File: config.mk
export PLATFORM = asap7
export DESIGN_NAME = pll_pi_filter
export DESIGN_NICKNAME = d
export VERILOG_FILES = /design/src/rtl/pll_pi_filter.sv
export SDC_FILE = /design/constraint.sdc
export NUM_CORES = 1
export LEC_CHECK = 0
export ABC_AREA = 1
export BUFFER_PORTS_ARGS = -buffer_cell BUFx3_ASAP7_75t_R
export CORE_ASPECT_RATIO = 1.4
export CORE_MARGIN = 1.2
export CORE_UTILIZATION = 45
export CORNER = BC
export CTS_CLUSTER_DIAMETER = 40
export CTS_CLUSTER_SIZE = 30
export DETAILED_ROUTE_END_ITERATION = 16
export GPL_ROUTABILITY_DRIVEN = 0
export SYNTH_ARGS = -nofsm -noshare
export SYNTH_HDL_FRONTEND = slang
export SYNTH_SLANG_ARGS = --single-unit
File: constraint.sdc
# times in ps, capacitances in fF
create_clock -name clk -period 854 [get_ports clk]
set_input_delay 85.4 -clock clk [delete_from_list [all_inputs] [get_ports clk]]
set_output_delay 85.4 -clock clk [all_outputs]
set_load 0.5 [all_outputs]
File: src/rtl/pll_pi_filter.sv
// PI loop filter for the ADPLL: PFD up/down pulses in, DCO tuning word out.
// Clamped anti-windup integrator; a window-based lock monitor selects acquire or track gains.
module pll_pi_filter #(
  parameter int unsigned     FTW_W    = 32,
  parameter int unsigned     INT_W    = 40,
  parameter longint unsigned INIT_FTW = 64'd42949673,
  parameter int              KP_ACQ   = 1000,
  parameter int              KI_ACQ   = 10,
  parameter int              KP_TRK   = 250,
  parameter int              KI_TRK   = 2,
  parameter longint unsigned FTW_MIN  = 64'd0,
  parameter longint unsigned FTW_MAX  = (64'd1 << FTW_W) - 64'd1,
  parameter int unsigned     LOCK_WIN = 1024,
  parameter int unsigned     LOCK_TOL = 4,
  parameter int unsigned     LOCK_N   = 8
) (
  input  logic             clk,
  input  logic             rst_n,
  input  logic             up,
  input  logic             down,
  input  logic             hold,
  input  logic             clear,
  output logic [FTW_W-1:0] tuning_word,
  output logic             locked,
  output logic             mode,
  output logic             saturated
);

  localparam int unsigned AW     = INT_W + 2;
  localparam int unsigned WIN_W  = (LOCK_WIN > 1) ? $clog2(LOCK_WIN) : 1;
  localparam int unsigned ERR_W  = $clog2(LOCK_WIN + 1);
  localparam int unsigned GOOD_W = $clog2(LOCK_N + 1);

  typedef logic signed [AW-1:0] acc_t;

  localparam acc_t INIT_S = acc_t'(INIT_FTW);
  localparam acc_t MIN_S  = acc_t'(FTW_MIN);
  localparam acc_t MAX_S  = acc_t'(FTW_MAX);
  localparam acc_t IMIN_S = MIN_S - INIT_S;
  localparam acc_t IMAX_S = MAX_S - INIT_S;
  localparam acc_t KPA_S  = acc_t'(KP_ACQ);
  localparam acc_t KIA_S  = acc_t'(KI_ACQ);
  localparam acc_t KPT_S  = acc_t'(KP_TRK);
  localparam acc_t KIT_S  = acc_t'(KI_TRK);

  typedef enum logic {ST_ACQ, ST_TRK} state_t;

  state_t                    state;
  logic signed [INT_W-1:0]   integ;
  logic        [WIN_W-1:0]   win_cnt;
  logic        [ERR_W-1:0]   err_cnt;
  logic        [GOOD_W-1:0]  good_cnt;

  logic                      err_p;
  logic                      err_n;
  acc_t                      kp;
  acc_t                      ki;
  acc_t                      integ_sum;
  acc_t                      integ_nxt;
  acc_t                      raw;
  acc_t                      ftw_nxt;
  logic                      sat_nxt;
  logic                      win_end;
  logic                      win_good;
  logic        [ERR_W-1:0]   err_tot;
  logic        [GOOD_W-1:0]  good_inc;

  // Datapath: integrator is clamped before the proportional term is added,
  // so the stored state never winds past what the output range can use.
  always_comb begin
    err_p     = up & ~down;
    err_n     = down & ~up;
    kp        = mode ? KPT_S : KPA_S;
    ki        = mode ? KIT_S : KIA_S;
    integ_sum = acc_t'(integ);
    if (err_p)
      integ_sum = integ_sum + ki;
    else if (err_n)
      integ_sum = integ_sum - ki;
    if (integ_sum < IMIN_S)
      integ_nxt = IMIN_S;
    else if (integ_sum > IMAX_S)
      integ_nxt = IMAX_S;
    else
      integ_nxt = integ_sum;
    raw = INIT_S + integ_nxt;
    if (err_p)
      raw = raw + kp;
    else if (err_n)
      raw = raw - kp;
    if (raw < MIN_S)
      ftw_nxt = MIN_S;
    else if (raw > MAX_S)
      ftw_nxt = MAX_S;
    else
      ftw_nxt = raw;
    sat_nxt = (raw != ftw_nxt);
  end

  // Lock monitor decode; the window-end verdict includes the current cycle's error.
  always_comb begin
    win_end  = (win_cnt == WIN_W'(LOCK_WIN - 1));
    err_tot  = err_cnt + ERR_W'(err_p | err_n);
    win_good = (32'(err_tot) <= LOCK_TOL);
    good_inc = (good_cnt == GOOD_W'(LOCK_N)) ? good_cnt : good_cnt + GOOD_W'(1);
  end

  always_ff @(posedge clk or negedge rst_n) begin
    if (!rst_n) begin
      state       <= ST_ACQ;
      integ       <= '0;
      tuning_word <= FTW_W'(INIT_FTW);
      saturated   <= 1'b0;
      locked      <= 1'b0;
      mode        <= 1'b0;
      win_cnt     <= '0;
      err_cnt     <= '0;
      good_cnt    <= '0;
    end else if (clear) begin
      state       <= ST_ACQ;
      integ       <= '0;
      tuning_word <= FTW_W'(INIT_FTW);
      saturated   <= 1'b0;
      locked      <= 1'b0;
      mode        <= 1'b0;
      win_cnt     <= '0;
      err_cnt     <= '0;
      good_cnt    <= '0;
    end else if (!hold) begin
      integ       <= integ_nxt[INT_W-1:0];
      tuning_word <= ftw_nxt[FTW_W-1:0];
      saturated   <= sat_nxt;
      if (win_end) begin
        win_cnt <= '0;
        err_cnt <= '0;
        if (win_good) begin
          good_cnt <= good_inc;
          if (state == ST_ACQ && good_inc == GOOD_W'(LOCK_N)) begin
            state  <= ST_TRK;
            locked <= 1'b1;
            mode   <= 1'b1;
          end
        end else begin
          good_cnt <= '0;
          state    <= ST_ACQ;
          locked   <= 1'b0;
          mode     <= 1'b0;
        end
      end else begin
        win_cnt <= win_cnt + WIN_W'(1);
        err_cnt <= err_tot;
      end
    end
  end

endmodule
# Word level (Yosys, flattened, before mapping)
# Index checks and enable logic that the tools add are counted.
word_totals:
  ram_bits: 0
  ff_bits: 99
  memories: 0
  mem_bits_ro: 0
  inputBits: 6
  latch_bits: 0
  wordCells: 68
op_classes:
  n_mux: 32
  order_cmp: 5
  addsub: 8
  bitwise: 6
  n_div: 0
  eq_ne: 6
  n_shift: 0
  multipliers: 0
  reduce_logical: 4
ops:
  columns: ["operator", "n"]
  rows:
  - ["42-bit two-way mux", 8]
  - ["42-bit by 33-bit > comparator with 1-bit output (second input constant)", 2]
  - ["40-bit two-way mux", 2]
  - ["32-bit two-way mux", 2]
  - ["27-bit by 42-bit adder with 42-bit output (first input constant)", 1]
  - ["42-bit by 11-bit adder with 42-bit output", 1]
  - ["42-bit by 1-bit < comparator with 1-bit output (second input constant)", 1]
  - ["42-bit by 27-bit < comparator with 1-bit output (second input constant)", 1]
  - ["42-bit inequality test", 1]
  - ["42-bit by 11-bit subtractor with 42-bit output", 1]
  - ["40-bit by 5-bit adder with 41-bit output", 1]
  - ["40-bit by 5-bit subtractor with 41-bit output", 1]
  - ["10-bit two-way mux", 4]
  - ["11-bit two-way mux", 3]
  - ["4-bit two-way mux", 6]
  - ["11-bit by 1-bit adder with 11-bit output", 1]
  - ["11-bit by 3-bit less-or-equal comparator with 1-bit output (second input constant)", 1]
  - ["10-bit by 1-bit adder with 10-bit output (second input constant)", 1]
  - ["10-bit equality test (second input constant)", 1]
  - ["4-bit equality test (second input constant)", 2]
  - ["1-bit two-way mux", 7]
  - ["4-bit by 1-bit adder with 4-bit output (second input constant)", 1]
  - ["3-bit by 2-bit inequality test with 1-bit output (second input constant)", 1]
  - ["1-bit NOT", 3]
  - ["other kinds (7)", 8]

# Longest topological paths before layout
# Gate-level depths: netlist of run 1.
logic_depth:
  depth_word: 17
  depth_mapped: 39
  mapped_depth_nobuf: 38

# Least setup slack after synthesis of run 1
# Ideal clock, no wire load.
synth_path:
  path_kind: "register -> register"
  startpoint: "register, netlist name state"
  endpoint: "register tuning_word[15]"
  path_stages_with_launch: 36
  n_path_buf: 2
  t_required_ps: 838.9
  arrival_ps: 718.9
  path_slack_ps: 120.0
  cell_sequence: "DFFASRHQNx1 > BUFx6f > INVx1 > FAx1 > INVx1 > NOR2x1 > NAND2x1 > NOR3x2 > OAI21x1 > XOR2x2 > NAND2x1 > NOR2x1 > AOI21x1 > NOR2x1 > NOR2x1 > NAND2x1 > NAND2x2 > NOR2x2 > NOR2x2 > XOR2x2 > INVx1 > AND2x2 > AO21x1 > FAx1 > AND2x2 > NAND2x2 > NOR2x2 > AOI21x1 > INVx4 > NOR2x2 > NAND2x2 > NOR2x2 > INVx8 > NAND2x2 > BUFx6f > OAI21x1"
synth_lines:
  columns: ["element", "line_no", "rtl"]
  rows:
  - ["end signal, assigned", "112", "tuning_word <= FTW_W'(INIT_FTW);"]
  - ["end signal, assigned", "122", "tuning_word <= FTW_W'(INIT_FTW);"]
  - ["end signal, assigned", "131", "tuning_word <= ftw_nxt[FTW_W-1:0];"]
  - ["end, declared", "23", "output logic [FTW_W-1:0] tuning_word,"]

# Final worst setup path of run 1
layout_path:
  startpoint: "register integ[1]"
  endpoint: "register tuning_word[3]"
layout_between:
  elab_chain_cells: 15
  elab_cells_between_ends: 19
layout_rtl:
  columns: ["element", "line_no", "rtl"]
  rows:
  - ["start, declared", "49", "logic signed [INT_W-1:0] integ;"]
  - ["start signal, assigned", "130", "integ <= integ_nxt[INT_W-1:0];"]
  - ["40-bit by 5-bit subtractor with 41-bit output", "79", "integ_sum = integ_sum - ki;"]
  - ["42-bit two-way mux", "78", "else if (err_n)"]
  - ["42-bit two-way mux (*)", "76", "if (err_p)"]
  - ["42-bit by 33-bit > comparator with 1-bit output", "82", "else if (integ_sum > IMAX_S)"]
  - ["42-bit two-way mux", "82", null]
  - ["42-bit two-way mux (*)", "80", "if (integ_sum < IMIN_S)"]
  - ["27-bit by 42-bit adder with 42-bit output (*)", "86", "raw = INIT_S + integ_nxt;"]
  - ["42-bit by 11-bit subtractor with 42-bit output", "90", "raw = raw - kp;"]
  - ["42-bit two-way mux", "89", "else if (err_n)"]
  - ["42-bit two-way mux (*)", "87", "if (err_p)"]
  - ["42-bit by 33-bit > comparator with 1-bit output", "93", "else if (raw > MAX_S)"]
  - ["42-bit two-way mux", "93", null]
  - ["42-bit two-way mux (*)", "91", "if (raw < MIN_S)"]
  - ["32-bit two-way mux (*)", "129", "end else if (!hold) begin"]
  - ["32-bit two-way mux (*)", "119", "end else if (clear) begin"]
# Every way passes the cells marked *; elsewhere a longest branch is shown, timed or not. The select of a mux whose other input is x is not followed.
# A chain may end at the register's enable or synchronous reset.

==> impl_metrics.toml, run 1 <==
[sta]
setup-violations-final = 0
post-route-period-util_pct = 92.0
tightestPinTransition_ps = 193
tns_ps = 0
clock.fmax_mhz = 1270
finalHoldViolations = 0
finalCriticalPeriod_ps = 785
fin_hold_ws_ps = 33.9
drv_slew = 0
fin_worst_skew_ps = 4.44
rsz0062_at_grt = "no"
slew_headroom_pct = 39.6

[clocking]
hold_buffers = 0
clockBufferDepth = 2
cts_setup_buffers = 0
cts-resized-gates = 0
ctsRootBufferMaster = "BUFx8"
htree_levels = 3
clk_pin_slew_ps = 19
cts_made_buffers = 9
clk_latency_ps = 47
cts_tree = "done"
clock_sinks = 92

[worst_setup_path]
crit_cells = 33
crit_path_max_fanout = 23
critPathTopFamily = "simple AND/OR/NAND/NOR gates"
path_class = "reg2reg"
crit_arrival_ps = 815
reg2reg_from = "integ[1]"
cp-end-kind = "register"
cpMaxStageDelayCell = "NOR2x1"
cp.buffers_inverters = 7
path_common_cell = "NAND2x1"
critical_path.startpoint_type = "register"
cp_slowest_stage_delay_ps = 52
reg2reg_slack_ps = 69
worst-r2r-cell-count = 33
worstPathRequired_ps = 884
crit_path_start = "integ[1]"

[finish]
register_area_um2 = 34.9
drive_gt1_share_pct = 19.6
multi_input_area_um2 = 119
syn_to_final_growth_pct = 6.86
fin_cells = 1728
antenna_cells = 0
fin_nets = 1564
fin_util_pct = 49.0
fill_cells = 2061

[yosys]
ys_warn_count = 1
ys_ff_latch = 92
synthAdderAreaFrac_pct = 0.359
synth_simple_gate_area_share_pct = 41.5
avgSynthCellArea_um2 = 0.118
synth_seq_area_share_pct = 20.4
synth_top_area_share_pct = 20.4
synth_comb_area_leader = "simple AND/OR/NAND/NOR gates"
synth.cell_area_um2 = 171
synth_compound_area_share_pct = 19.7
synth.distinct_cells = 46
synthTopCellsByArea = "DFFASRHQNx1 (20%), NAND2x1 (11%), NOR2x1 (10%), XOR2x2 (8.2%), NAND3x1 (6.4%)"
synth_area_leader_cell = "DFFASRHQNx1"
synth_cells = 1450
synth_xor_area_share_pct = 8.47

[drt]
wl_per_cell_um = 2.21
routed_wl_um = 3820
drc = 0
dr.first_iter.drc_count = 196
drtAntennaViolNets = 0
viasPerCell = 6.82
detail_route.first_pass.iterations = 4
vias = 11800

[outcome]
status = "complete, no violations"

[hold_path]
hold_path_class = "in2async"

[die]
start_util_pct = 45.8
die_h_um = 25.4
core-area_um2 = 372
die_w_um = 18.9
io_pins = 41
die_area_um2 = 480
rows = 84

[grt]
first_global_vias = 11000
grt_max_degree = 61
grt_pass1_wl_um = 5910
grt-ovfl-total = 0
grt_use_total_pct = 9.69

[job]
max_cap_viol_count = 0

[place]
dp_hpwl_um = 3200
io_buffers = 40
dp_cells = 1712
==> cells in the mapped netlist (all sizes together) <==
library cell / count
AND2: 47
AND3: 42
AND4: 11
AND5: 1
AO21: 31
AO22: 20
AO221: 1
AO32: 25
AOI21: 79
AOI211: 2
AOI22: 9
BUF: 48
DFFASRHQN: 92
FA: 3
INV: 243
NAND2: 246
NAND3: 72
NOR2: 223
NOR3: 23
OA21: 15
OA211: 1
OAI21: 85
OAI22: 19
OR2: 7
OR3: 4
OR4: 6
OR5: 4
TIEHI: 1
XNOR2: 2
XOR2: 88
==> per-stage QoR <==
step / area (µm²) / worst slack (ps)
2_1_floorplan: 175 / 120
3_3_place_gp: 179 / 73.9
3_5_place_dp: 179 / 68.4
4_1_cts: 182 / 75.8
5_1_grt: 182 / 41.5
6_report: 182 / 68.6
==> metal layers <==
layer	wire, µm	up-vias	GRT usage, %
M1	-	4746	-
M2	1400	6634	20.0
M3	2180	361	23.0
M4	156	42	1.24
M5	73	0	2.04
M6	0	0	0
M7	0	-	0
==> cell usage in the layout, fill, tap and decap left out, types with 6 or more instances in the layout <==
cell / synthesis / layout
NAND2x1: 224 / 224
INVx1: 216 / 216
NOR2x1: 199 / 199
DFFASRHQNx1: 92 / 92
TIEHIx1: 1 / 92
XOR2x2: 87 / 87
OAI21x1: 85 / 85
AOI21x1: 79 / 79
NAND3x1: 68 / 68
BUFx3: 3 / 51
AND2x2: 46 / 46
AND3x1: 42 / 42
AO21x1: 30 / 30
AO32x1: 25 / 25
NOR2x2: 24 / 24
NAND2x2: 22 / 22
NOR3x1: 22 / 22
INVx2: 21 / 21
AO22x1: 20 / 20
OAI22x1: 19 / 19
OA21x2: 15 / 15
AND4x1: 11 / 11
AOI22x1: 9 / 9
BUFx8: 0 / 9
OR2x2: 7 / 7
OR4x1: 6 / 6
==> layout make-up <==
cell class	instances	area share, %
Multi-Input combinational cell	1066	65.5
Sequential cell	92	19.1
Tap cell	168	2.69
Inverter	243	6.14
Clock buffer	9	0.863
Timing Repair Buffer	51	2.45
Clock inverter	7	1.05
Tie cell	92	2.21
==> cells by family (layout without fill, tap and decap cells) <==
kind of cell               after synthesis  after routing
AOI/OAI and AO/OA                      287            287
other                                    1             92
DFF                                     92             92
xor gates and xnor gates                90             90
buffers and inverters                  291            310
adders and majority gates                3              3
and+or+nand+nor                        686            686
==> worst paths after layout <==
| check | endpoint |
|---|---|
| min in group clk | tuning_word[13] |
| min | tuning_word[27] |
| min reg2reg | tuning_word[13] |
| max in group asynchronous | tuning_word[0] |
| max reg2reg | tuning_word[3] |
| max | tuning_word[3] |
==> state kept, by name, indices dropped and copies added (netlist names) <==
signal / flops
state: 1
good_cnt: 4
win_cnt: 10
err_cnt: 11
saturated: 1
integ: 33
tuning_word: 32
Power of run 1 is left out: the tool's default activity adds up to more than one toggle a clock period on the data nets, which glitch-free logic cannot reach.
==> run 2: changes to the inputs <==
Settings changed: CTS_CLUSTER_DIAMETER 40 to default, PLACE_DENSITY from default to 0.73.
==> run 2 against run 1 <==
  * Flip-flop and latch count unchanged
  * Register-to-register slack got worse by 9 ps
  * Via count increased by 3.4%
  * Fmax decreased by 1.2%
  * Worst setup slack got worse by 9.4 ps
==> impl_metrics.toml, run 2 (synthesis results as in run 1) <==
[drt]
routed_wl_um = 3670
detail_route.first_pass.iterations = 6
drc = 0
dr.first_iter.drc_count = 165
drtAntennaViolNets = 0
wl_per_cell_um = 2.12
vias = 12200
viasPerCell = 7.05

[finish]
drive_gt1_share_pct = 19.7
antenna_cells = 0
fin_nets = 1565
fill_cells = 1950
register_area_um2 = 34.9
largest_register = "integ"
final_common_cell = "NAND2x1"
reg_top3 = "integ (33), tuning_word (32), err_cnt (11)"
final_cell_mix = "NAND2x1 (224), INVx1 (216), NOR2x1 (199), DFFASRHQNx1 (92), TIEHIx1 (92)"
multi_input_area_um2 = 119
largest_reg_flops = 33
syn_to_final_growth_pct = 6.91

[clocking]
cts_made_buffers = 9
ctsRootBufferMaster = "BUFx8"
hold_buffers = 0
htree_levels = 3
cts_tree = "done"
cts_setup_buffers = 0
clk_pin_slew_ps = 17
clockBufferDepth = 2
clock_sinks = 92
clk_latency_ps = 46
cts-resized-gates = 0

[worst_setup_path]
worstPathRequired_ps = 887
path_class = "reg2reg"
cp-end-kind = "register"
reg2reg_slack_ps = 59
rr_endpoint = "tuning_word[29]"
cpMaxStageDelayCell = "NAND2x1"
crit_path_max_fanout = 19
reg2reg_from = "integ[1]"
worst-r2r-cell-count = 35
critical_path.startpoint_type = "register"
crit_arrival_ps = 828
path_common_cell = "INVx1"
cp_slowest_stage_delay_ps = 57

[grt]
grt_max_degree = 55
grt-ovfl-total = 0
grt_pass1_wl_um = 5810
grt_use_total_pct = 9.32
first_global_vias = 11400

[sta]
drv_slew = 0
setup_slack_ps = 59.2
finalCriticalPeriod_ps = 795
slew_headroom_pct = 44.3
post-route-period-util_pct = 93.1
fin_hold_ws_ps = 39.8
clock.fmax_mhz = 1260
finalHoldViolations = 0
tns_ps = 0
fin_worst_skew_ps = 3.88
tightestPinTransition_ps = 178
rsz0062_at_grt = "no"
setup-violations-final = 0

[place]
dp_hpwl_um = 3050
place_ws_ps = 63.5
io_buffers = 40

[outcome]
status = "complete, no violations"

[die]
die_w_um = 18.9
rows = 84
start_util_pct = 45.8
die_h_um = 25.4
io_pins = 41
die_area_um2 = 480
core-area_um2 = 372

[hold_path]
holdCritStartpoint = "tuning_word[8]"
hold_end = "tuning_word[8]"
hold_path_class = "reg2reg"
holdPathStages = 1

[job]
max_cap_viol_count = 0
[run 2: cell count changes in the layout (fill, tap and decap cells not counted)]
cell   before  now
BUFx3      51   52
[run 2: metrics by stage]
stage | util, % | std cells | instance area [µm²]
global route | 49.0 | 1729 | 182
CTS | 49.0 | 1729 | 182
global placement | 48.1 | 1713 | 179
detailed placement | 48.1 | 1713 | 179
finish | 49.0 | 1729 | 182
floorplan | - | 1541 | 175
[run 2: final cells by class]
type / instances / share of cell area [%]
multi-input cells: 1066 / 65.5
flip-flops and latches: 92 / 19.1
inverters: 243 / 6.14
repair buffers: 52 / 2.49
tie cells: 92 / 2.21
clock inverters: 7 / 1.05
clock buffers: 9 / 0.863
well taps: 168 / 2.68
[run 2: critical path, delay by kind of cell (launching register included)]
kind / cells / cell delay, ps
AO/OA/AOI/OAI: 5 / 98
XOR/XNOR: 2 / 53
adder cells (fa/ha/maj): 2 / 48
buffers and inverters: 8 / 115
flip-flops: 1 / 45
AND/OR/NAND/NOR: 18 / 397
[run 2: worst max path at each step]
stage / start / end / depth (start not counted)
2_1_floorplan: state / tuning_word[15] / 35
3_3_place_gp: up / tuning_word[29] / 34
3_5_place_dp: up / tuning_word[30] / 34
4_1_cts: integ[1] / tuning_word[30] / 35
5_1_grt: integ[1] / tuning_word[30] / 35
6_report: integ[1] / tuning_word[29] / 35
[run 2: metal layers]
| layer | global-route usage, % | vias to the layer above | routed length [µm] |
|---|---|---|---|
| M1 | - | 4748 | - |
| M2 | 18.5 | 6776 | 1230 |
| M3 | 22.3 | 587 | 2100 |
| M4 | 1.24 | 71 | 223 |
| M5 | 2.47 | 0 | 110 |
| M6 | 0 | 0 | 0 |
| M7 | 0 | - | 0 |
Power of run 2 is left out for the same reason.
==> run 3: changes to the inputs <==
Settings changed: CORE_ASPECT_RATIO 1.4 to 0.75, TNS_END_PERCENT from default to 10.
==> run 3 against run 2 <==
  * Final cell count down 2.7%
  * First-iteration DRC count up 46%
  * Largest cell class unchanged
  * Die area about the same
  * Non-clock buffer count down 1
  * Register-to-register slack worse by 21 ps
  * Worst setup slack worse by 21 ps
  * Sequential share of layout area up 0.16 points
  * Critical path depth down 2
  * Count of clock-buffer cells in the layout up 1
==> impl_metrics.toml, run 3 (synthesis results as in run 1) <==
[grt]
first_global_vias = 11300
grt_max_degree = 55
grt_use_total_pct = 9.65
grt_pass1_wl_um = 5920
grt-ovfl-total = 0

[place]
dp_hpwl_um = 3090
place_ws_ps = 49.3
io_buffers = 40
dpl_cell_area_um2 = 178

[finish]
syn_to_final_growth_pct = 6.03
design_area_um2 = 181
fill_cells = 1885
fin_nets = 1564
largest_reg_flops = 33
multi_input_area_um2 = 119
largest_register = "integ"
drive_gt1_share_pct = 19.6
reg_top3 = "integ (33), tuning_word (32), err_cnt (11)"
final_common_cell = "NAND2x1"
register_area_um2 = 34.9
final_cell_mix = "NAND2x1 (224), INVx1 (216), NOR2x1 (199), DFFASRHQNx1 (92), TIEHIx1 (92)"
antenna_cells = 0

[sta]
fin_hold_ws_ps = 39.3
setup-violations-final = 0
finalHoldViolations = 0
slew_headroom_pct = 41.2
setup_slack_ps = 37.9
tightestPinTransition_ps = 188
rsz0062_at_grt = "no"
tns_ps = 0
drv_slew = 0
post-route-period-util_pct = 95.6
clock.fmax_mhz = 1230
finalCriticalPeriod_ps = 816
fin_worst_skew_ps = 4.25

[die]
die_area_um2 = 479
io_pins = 41
start_util_pct = 46.2
die_w_um = 24.9
rows = 61
core-area_um2 = 369
die_h_um = 19.3

[clocking]
hold_buffers = 0
ctsRootBufferMaster = "BUFx8"
cts_setup_buffers = 0
clockBufferDepth = 2
cts-resized-gates = 0
clk_latency_ps = 46
htree_levels = 3
cts_tree = "done"
clock_sinks = 92
clk_pin_slew_ps = 19
cts_made_buffers = 9

[worst_setup_path]
crit_path_max_fanout = 23
cpMaxStageDelayCell = "NOR2x1"
path_common_cell = "NAND2x1"
cp_slowest_stage_delay_ps = 54
crit_arrival_ps = 847
cp-end-kind = "register"
worstPathRequired_ps = 885
worst-r2r-cell-count = 33
path_class = "reg2reg"
critical_path.startpoint_type = "register"

[hold_path]
hold_path_class = "reg2reg"
holdPathStages = 1

[drt]
drc = 0
drtAntennaViolNets = 0
drt-m2-wl_um = 1540
viasPerCell = 7.53
wl_per_cell_um = 2.26
routed_wl_um = 3800
vias = 12700
dr.first_iter.drc_count = 241
dr_wl_m4_um = 535
detail_route.first_pass.iterations = 4
dr_wl_m3_um = 1680

[outcome]
status = "complete, no violations"

[job]
max_cap_viol_count = 0
## run 3: stage by stage
step           std cells  util (%)
3_3_place_gp        1666      48.1
6_report            1682      49.0
4_1_cts             1682      49.0
2_1_floorplan       1541         -
5_1_grt             1682      49.0
3_5_place_dp        1666      48.1
## run 3: routing by layer
metal,track usage (%),share of wire (%)
M2,25.3,40
M3,17.6,44
M4,3.17,14
M5,1.15,1.2
M6,0,0.026
M7,0,0
## run 3: layout make-up
class | count | share of cell area (%)
clock buffer | 10 | 0.999
clock inverter | 6 | 0.854
inverter | 243 | 6.19
multi-input combinational | 1066 | 66.0
sequential | 92 | 19.3
tap | 122 | 1.97
tie | 92 | 2.22
timing repair buffer | 51 | 2.50
## run 3: worst max-delay path, delay by kind of cell, from the launching register on
kind | cells | cell delay, ps
AO/OA/AOI/OAI | 4 | 109
XOR/XNOR | 1 | 24
adder cells (fa/ha/maj) | 1 | 26
buffers and inverters | 8 | 176
flip-flops | 1 | 40
AND/OR/NAND/NOR | 19 | 386
## run 3: path summary, 6_finish.rpt
path / slack (ps) / to / startpoint
max: 38 / tuning_word[3] / state
min: 39 / win_cnt[7] / win_cnt[7]
max reg2reg: 38 / tuning_word[3] / state
min reg2reg: 39 / win_cnt[7] / win_cnt[7]
max in group asynchronous: 676 / tuning_word[0] / rst_n
min in group asynchronous: 45 / integ[29] / rst_n
Power of run 3 is left out for the same reason.
